<file path="config.mk">
export PLATFORM = asap7
export DESIGN_NAME = mem_port_arbiter
export DESIGN_NICKNAME = d
export VERILOG_FILES = /design/src/rtl/mem_port_arbiter.sv
export SDC_FILE = /design/constraint.sdc
export NUM_CORES = 1
export LEC_CHECK = 0
export BUFFER_PORTS_ARGS = -buffer_cell BUFx2_ASAP7_75t_R
export CAP_MARGIN = 30
export CORE_AREA = 1.5 1.5 18.5 18.7
export CORNER = BC
export CTS_CLUSTER_SIZE = 14
export DETAILED_ROUTE_END_ITERATION = 6
export DIE_AREA = 0 0 20 20.2
export GPL_TIMING_DRIVEN = 0
export SLEW_MARGIN = 20
export SYNTH_ARGS = -nofsm -noshare
export SYNTH_HDL_FRONTEND = slang
export SYNTH_SLANG_ARGS = --single-unit
</file>
<file path="constraint.sdc">
# times in ps, capacitances in fF
create_clock -name clk -period 480 [get_ports clk]
set_clock_uncertainty 15 [all_clocks]
set_input_delay 72 -clock clk [delete_from_list [all_inputs] [get_ports clk]]
set_output_delay 72 -clock clk [all_outputs]
set_load 10 [all_outputs]
</file>
<file path="src/rtl/mem_port_arbiter.sv">
// Purpose : serialises fetch (read-only) and load/store accesses onto one single-ported memory.
// Latency : request sampled at edge N -> ack during cycle after edge N+MEM_LAT+1 (MEM_LAT+2 cycles);
//           one access per MEM_LAT+3 cycles back-to-back.
// Backpressure: requests are level req/ack; a requester stalls on req && !ack, nothing is queued here.
//
// Ports:
//   clk, reset                - rising-edge clock, asynchronous active-high reset
//   i_req/i_addr/i_ack/i_rdata - fetch port (read only)
//   d_req/d_we/d_addr/d_wdata/d_ack/d_rdata - load/store port
//   busy                      - high while an access is in progress
//   mem_en/mem_we/mem_addr/mem_wdata/mem_rdata - memory macro interface
//
// Build option: define ARB_ROUND_ROBIN_EN to alternate grants when both ports
// request together; otherwise the data port always wins a tie.

module mem_port_arbiter #(
   parameter int XLEN    = 32,
   parameter int MEM_LAT = 2,
   parameter int CNT_W   = 4
) (
   input  logic            clk,
   input  logic            reset,
   input  logic            i_req,
   input  logic [XLEN-1:0] i_addr,
   output logic            i_ack,
   output logic [XLEN-1:0] i_rdata,
   input  logic            d_req,
   input  logic            d_we,
   input  logic [XLEN-1:0] d_addr,
   input  logic [XLEN-1:0] d_wdata,
   output logic            d_ack,
   output logic [XLEN-1:0] d_rdata,
   output logic            busy,
   output logic            mem_en,
   output logic            mem_we,
   output logic [XLEN-1:0] mem_addr,
   output logic [XLEN-1:0] mem_wdata,
   input  logic [XLEN-1:0] mem_rdata
);

   typedef enum logic [1:0] {
      S_IDLE = 2'd0,
      S_WAIT = 2'd1,
      S_DONE = 2'd2
   } state_t;

   localparam logic [CNT_W-1:0] LP_LAT = CNT_W'(MEM_LAT);

   state_t            r_state;
   logic [CNT_W-1:0]  r_cnt;
   logic              r_owner_d;    // 1 = data port owns the current access
   logic              r_i_ack;
   logic              r_d_ack;
   logic [XLEN-1:0]   r_i_rdata;
   logic [XLEN-1:0]   r_d_rdata;
   logic              r_busy;
   logic              r_mem_en;
   logic              r_mem_we;
   logic [XLEN-1:0]   r_mem_addr;
   logic [XLEN-1:0]   r_mem_wdata;

   logic              w_any_req;
   logic              w_grant_d;

   assign w_any_req = i_req | d_req;

`ifdef ARB_ROUND_ROBIN_EN
   logic r_rr_last_d;               // 1 = last grant went to the data port

   // On a tie, hand the grant to whoever did not win last time.
   assign w_grant_d = d_req & (~i_req | ~r_rr_last_d);
`else
   // Data port wins ties: the older instruction in MEM must never wait on fetch.
   assign w_grant_d = d_req;
`endif

   always_ff @(posedge clk or posedge reset) begin
      if (reset) begin
         r_state     <= S_IDLE;
         r_cnt       <= '0;
         r_owner_d   <= 1'b1;
         r_i_ack     <= 1'b0;
         r_d_ack     <= 1'b0;
         r_i_rdata   <= '0;
         r_d_rdata   <= '0;
         r_busy      <= 1'b0;
         r_mem_en    <= 1'b0;
         r_mem_we    <= 1'b0;
         r_mem_addr  <= '0;
         r_mem_wdata <= '0;
`ifdef ARB_ROUND_ROBIN_EN
         r_rr_last_d <= 1'b0;
`endif
      end else begin
         case (r_state)
            S_IDLE: begin
               if (w_any_req) begin
                  // Everything the memory needs is captured here; requester
                  // changes after this edge have no effect on this access.
                  r_owner_d   <= w_grant_d;
                  r_mem_addr  <= w_grant_d ? d_addr : i_addr;
                  r_mem_we    <= w_grant_d & d_we;
                  r_mem_wdata <= w_grant_d ? d_wdata : '0;
                  r_mem_en    <= 1'b1;
                  r_cnt       <= LP_LAT;
                  r_busy      <= 1'b1;
                  r_state     <= S_WAIT;
`ifdef ARB_ROUND_ROBIN_EN
                  r_rr_last_d <= w_grant_d;
`endif
               end
            end
            S_WAIT: begin
               r_mem_en <= 1'b0;
               if (r_cnt == '0) begin
                  // Stores complete with the same timing but leave read data alone.
                  if (r_owner_d) begin
                     r_d_ack <= 1'b1;
                     if (!r_mem_we) begin
                        r_d_rdata <= mem_rdata;
                     end
                  end else begin
                     r_i_ack   <= 1'b1;
                     r_i_rdata <= mem_rdata;
                  end
                  r_state <= S_DONE;
               end else begin
                  r_cnt <= r_cnt - CNT_W'(1);
               end
            end
            S_DONE: begin
               // Requests are deliberately not sampled here so the requester
               // has this cycle to drop or refresh its req after seeing ack.
               r_i_ack <= 1'b0;
               r_d_ack <= 1'b0;
               r_busy  <= 1'b0;
               r_state <= S_IDLE;
            end
            default: begin
               r_i_ack  <= 1'b0;
               r_d_ack  <= 1'b0;
               r_busy   <= 1'b0;
               r_mem_en <= 1'b0;
               r_state  <= S_IDLE;
            end
         endcase
      end
   end

   assign i_ack     = r_i_ack;
   assign d_ack     = r_d_ack;
   assign i_rdata   = r_i_rdata;
   assign d_rdata   = r_d_rdata;
   assign busy      = r_busy;
   assign mem_en    = r_mem_en;
   assign mem_we    = r_mem_we;
   assign mem_addr  = r_mem_addr;
   assign mem_wdata = r_mem_wdata;

endmodule

</file>
======== Word-level counts from Yosys, hierarchy flattened ========
Index checks and enable logic that the tools add are counted.
storage, ports and cells
  input bits .............................. 133
  logic and storage cells ................. 56
  register bits ........................... 140
  output and inout bits ................... 133
cells by class
  bitwise gates (word level) .............. 7
  $add $sub $neg .......................... 1
  equality and inequality tests ........... 7
  reduce and logical (&&, ||, !) cells .... 12
  multiplexer cells ....................... 17
operators with widths
  operator                                                            number
  32-bit two-way mux                                                  2
  3-bit AND reduction                                                 4
  2-bit != test, second input constant                                5
  4-bit two-way mux                                                   2
  1-bit case mux with 2 select lines                                  4
  4-bit case mux with 2 select lines                                  1
  2-bit AND reduction                                                 4
  1-bit two-way mux                                                   5
  1-bit inverter                                                      5
  4-bit logical NOT                                                   1
  2-bit two-way mux                                                   2
  2-bit case mux with 2 select lines                                  1
  4-bit AND reduction                                                 1
  4-bit by 1-bit subtractor with 4-bit output, second input constant  1
  2-bit by 1-bit == test with 1-bit output, second input constant     1
  2-bit == test, second input constant                                1
  2-bit logical NOT                                                   1
  2-bit nonzero test                                                  1
  1-bit bitwise AND                                                   1
  1-bit OR                                                            1

======== Logic depth before layout (Yosys ltp) ========
  depth in word-level cells ............... 3
  depth in mapped cells ................... 6
  depth with buffers taken out ............ 3

======== Worst setup path before layout ========
Ideal clock, no wire load.
  path type ............................... input -> register
  start point ............................. in d_req
  end point ............................... reg r_mem_addr[0], in the netlist mem_addr[0]
  path slack .............................. 270.8 ps
  path buffers ............................ 3
  arrival time ............................ 179.0 ps
  data required time ...................... 449.8 ps
  setup time .............................. 15.2 ps
  cell stages on the path ................. 6
  cell sequence ........................... BUFx3 -> OA211x2 -> BUFx6f -> BUFx6f -> OA211x2 -> AOI21x1
on the way
  cells in the longest elaborated chain, start to end .. 2
  elaborated cells on any way between the ends .. 3
  classes of those cells .................. mux (1); bitwise (1); reduce/logical (1)
ends and longest elaborated chain
  what                           line  source
  start, declared                27    input logic d_req,
  1-bit OR                       65    assign w_any_req = i_req | d_req;
  2-bit AND reduction (no line)  --
  end signal, assigned           101   r_mem_addr <= w_grant_d ? d_addr : i_addr;
  end, declared                  59    logic [XLEN-1:0] r_mem_addr;
Several ways; a longest one is shown, not always the timed one.
A chain may end at the register's enable or synchronous reset.

======== Worst setup path in the final report ========
  start point ............................. reg r_i_rdata[28], in the netlist i_rdata[28]
  end point ............................... out i_rdata[28]
RTL lines
  what                    line  source
  start, declared         54    logic [XLEN-1:0] r_i_rdata;
  start signal, assigned  124   r_i_rdata <= mem_rdata;
  end, declared           26    output logic [XLEN-1:0] i_rdata,
No word-level cell between the ends.

==> flow_summary.json <==
{
  "fmax_ghz": 4.222,
  "p_int_mw": 1.463,
  "regToRegSetupSlack_ps": 270,
  "crit_chain": "INVx1 -> BUFx2",
  "fin_nets": 1248,
  "drt-total-wl_mm": 2.723,
  "power_mw": 2.985,
  "rows": 63,
  "synth_compound_area_frac": 0.2045,
  "slew_violations": 0,
  "area_growth_pct": 35.30,
  "root_buffer": "BUFx4",
  "finalCriticalPeriod_ps": 236.9,
  "final_layout_size_suffix_gt1_frac": 0.3564,
  "crit_path_start_kind": "flip-flop",
  "yosysSeqAreaShare": 0.5343,
  "clk_pin_slew_ps": 13,
  "postRouteAntennaNets": 0,
  "die_width_um": 20,
  "htreeDepth": 4,
  "grt-busiest-layer": "M2",
  "max_stage_delay_ps": 46,
  "slowest_stage": "DFFASRHQNx1",
  "dp_slack_ps": 258.6,
  "synth.yosys.warnings": 1,
  "yosys.area_share.simple": 0.1189,
  "synth_area_per_cell_sq_um": 0.1440,
  "startpoint": "i_rdata[28]$_DFFE_PP0P_",
  "syn_inst": 690,
  "cts-resized-gates": 0,
  "dp_hpwl_mm": 2.146,
  "yosysUniqueCellTypes": 29,
  "path_buf_inv": 2,
  "ys_ff_latch": 140,
  "wl_per_cell_um": 2.171,
  "status": "completed",
  "place_congestion": 0.5520,
  "max_slew_margin": 0.7626,
  "holdWs_ps": 4.964,
  "gr-total-overflow": 0,
  "max_cap_violations": 0,
  "grt_use_m3": 0.1378,
  "postCtsSetupRepairBufs": 0,
  "grt_max_degree": 50,
  "port_buffers": 264,
  "numCtsBuffers": 17,
  "initial_core_util": 0.3444,
  "p_leak_nw": 63.97,
  "r2r-start": "r_state[1]$_DFFE_PP0P_",
  "swShare": 0.5097,
  "fin_crit_sh": 0.4935,
  "cts_buffer_depth": 2,
  "synth_xor_area_frac": 0.001615,
  "critical_path_class": "reg -> out",
  "die_area_sq_um": 404.0,
  "critPathTopFamily": "flip-flops",
  "worstPathMaxFanout": 2,
  "drt_first_pass_iters": 4,
  "ios": 266,
  "seq_power_share": 0.292,
  "use_m2": 0.1723,
  "synth_area_sq_um": 99.33,
  "rsz0062_at_grt": "false",
  "share_comb_of_total_power": 0.564,
  "grt_pass1_vias": 7430,
  "drt-initial-drc-count": 179,
  "tightest_slew_ps": 75.97,
  "vias": 7938,
  "end_kind": "primary output",
  "grt_usage": 0.08120,
  "drc": 0,
  "worstPathArrival_ps": 150,
  "clock-sinks": 140,
  "ir_drop_mv": 5.758,
  "diodes": 0,
  "cts_hold_buf": 0,
  "clk_latency_ps": 63,
  "synth_comb_area_leader": "compound AO/OA/AOI/OAI gates",
  "cts_tree": "built",
  "power.density_nw_per_um2": 22210,
  "clkPwrFrac": 0.144,
  "final_hold_viol_count": 0,
  "setup_viol": 0,
  "synthAdderAreaFrac": 0,
  "fin_ws_ps": 243.1,
  "die_h_um": 20.20,
  "fin_util": 0.4660,
  "holdCritPathClass": "in -> async",
  "grt_pass1_wl_mm": 4.142,
  "power.switching_mw": 1.521,
  "required_ps": 393,
  "finalSetupTns_ps": 0,
  "viasPerCell": 6.330,
  "use_m4": 0.06051,
  "core_sq_um": 288.4
}
==> synthesized netlist by cell type <==
cell / count / area (sq um)
OR5x1: 1 / 0.1166
OR3x1: 2 / 0.1750
BUFx2: 37 / 2.697
OR2x4: 1 / 0.1166
BUFx6f: 9 / 1.312
AND5x1: 33 / 3.849
DFFASRHQNx1: 140 / 53.07
NAND3x1: 3 / 0.4811
AO211x2: 1 / 0.2333
XNOR2x2: 1 / 0.1604
OA21x2: 1 / 0.1021
AOI211x1: 1 / 0.1750
AND4x1: 33 / 3.368
BUFx4f: 3 / 0.3499
TIEHIx1: 1 / 0.04374
OA211x2: 34 / 3.966
OR2x2: 1 / 0.08748
AO32x1: 33 / 3.849
INVx1: 203 / 8.879
NOR2x1: 1 / 0.08748
AO21x1: 5 / 0.4374
BUFx3: 8 / 0.6998
OR4x2: 2 / 0.2333
NAND2x1: 32 / 2.799
AND2x2: 3 / 0.2624
OAI21x1: 2 / 0.2333
AND3x1: 1 / 0.08748
AOI21x1: 97 / 11.31
AND2x4: 1 / 0.1458
==> layout by cell type, fill, tap and decap left out, types with 2 or more instances in the layout <==
cell	count
BUFx16f	3
OR3x1	2
BUFx3	8
AO21x1	5
OAI21x1	2
BUFx4f	3
BUFx6f	9
BUFx10	16
OR4x2	2
AND4x1	33
INVx5	7
AO32x1	33
NAND3x1	3
INVx1	202
AOI21x1	97
BUFx2	301
OA211x2	34
AND5x1	33
NAND2x1	32
AND2x2	3
DFFASRHQNx1	140
INVx4	2
INVx3	5
TIEHIx1	140
==> layer usage <==
metal  wire, um  up-vias  share of wire
M5          172        0          0.063
M3         1129      544           0.41
M1            -     2984              -
M2          987     4264           0.36
M7            0        -              0
M6            0        0              0
M4          433      146           0.16
==> state kept, by name (all words and copies together) (netlist names) <==
name,count
d_rdata,32
i_rdata,32
mem_addr,32
mem_wdata,32
r_cnt,4
r_state,2
busy,1
d_ack,1
i_ack,1
mem_en,1
mem_we,1
r_owner_d,1
==> worst register-to-register path, stage by stage (launching register included) <==
cell         delay, ps
DFFASRHQNx1         57
INVx1               27
OR5x1               36
BUFx3               20
BUFx4f              23
AOI21x1             17
==> through the flow <==
stage                     area, sq um  instances
after floorplan                 105.4        829
after global placement          128.3       1219
after detailed placement        129.3       1222
after CTS                       134.4       1254
after global routing            134.4       1254
final                           134.4       1254
==> worst paths after layout <==
check,to,cells past startpoint
max reg2reg,i_rdata[3]$_DFFE_PP0P_,5
max in group asynchronous,r_owner_d$_DFFE_PP1P_,4
min in group clk,mem_wdata[16]$_DFFE_PP0P_,2
min,mem_addr[7]$_DFFE_PP0P_,2
min reg2reg,i_ack$_DFFE_PP0P_,1
max,i_rdata[28],2
==> layout make-up <==
class,count,area (sq um)
Sequential cell,140,53.07
Clock inverter,14,1.531
Buffer,57,5.059
Inverter,203,8.908
Tie cell,140,6.124
Clock buffer,18,3.543
Fill cell,1627,154.0
Tap cell,126,3.674
Multi-Input combinational cell,289,32.28
Timing Repair Buffer,267,20.21
==> power by group through the flow <==
stage / logic [mW] / clock network (mW) / registers [mW]
after floorplan: 1.34 / 0 / 0.871
after global placement: 1.69 / 0 / 0.890
after detailed placement: 1.70 / 0 / 0.883
after CTS: 1.70 / 0.437 / 0.874
after global routing: 1.75 / 0.450 / 0.884
final: 1.68 / 0.430 / 0.872
==> cells by family (layout without fill, tap and decap cells) <==
| logic type | count (synthesis) | in the layout |
|---|---|---|
| compound gates | 174 | 174 |
| other cells | 1 | 140 |
| simple gates | 114 | 114 |
| xor+xnor | 1 | 1 |
| buf+inv | 260 | 559 |
| flops | 140 | 140 |
No activity file was read; power rests on OpenSTA's default activity.
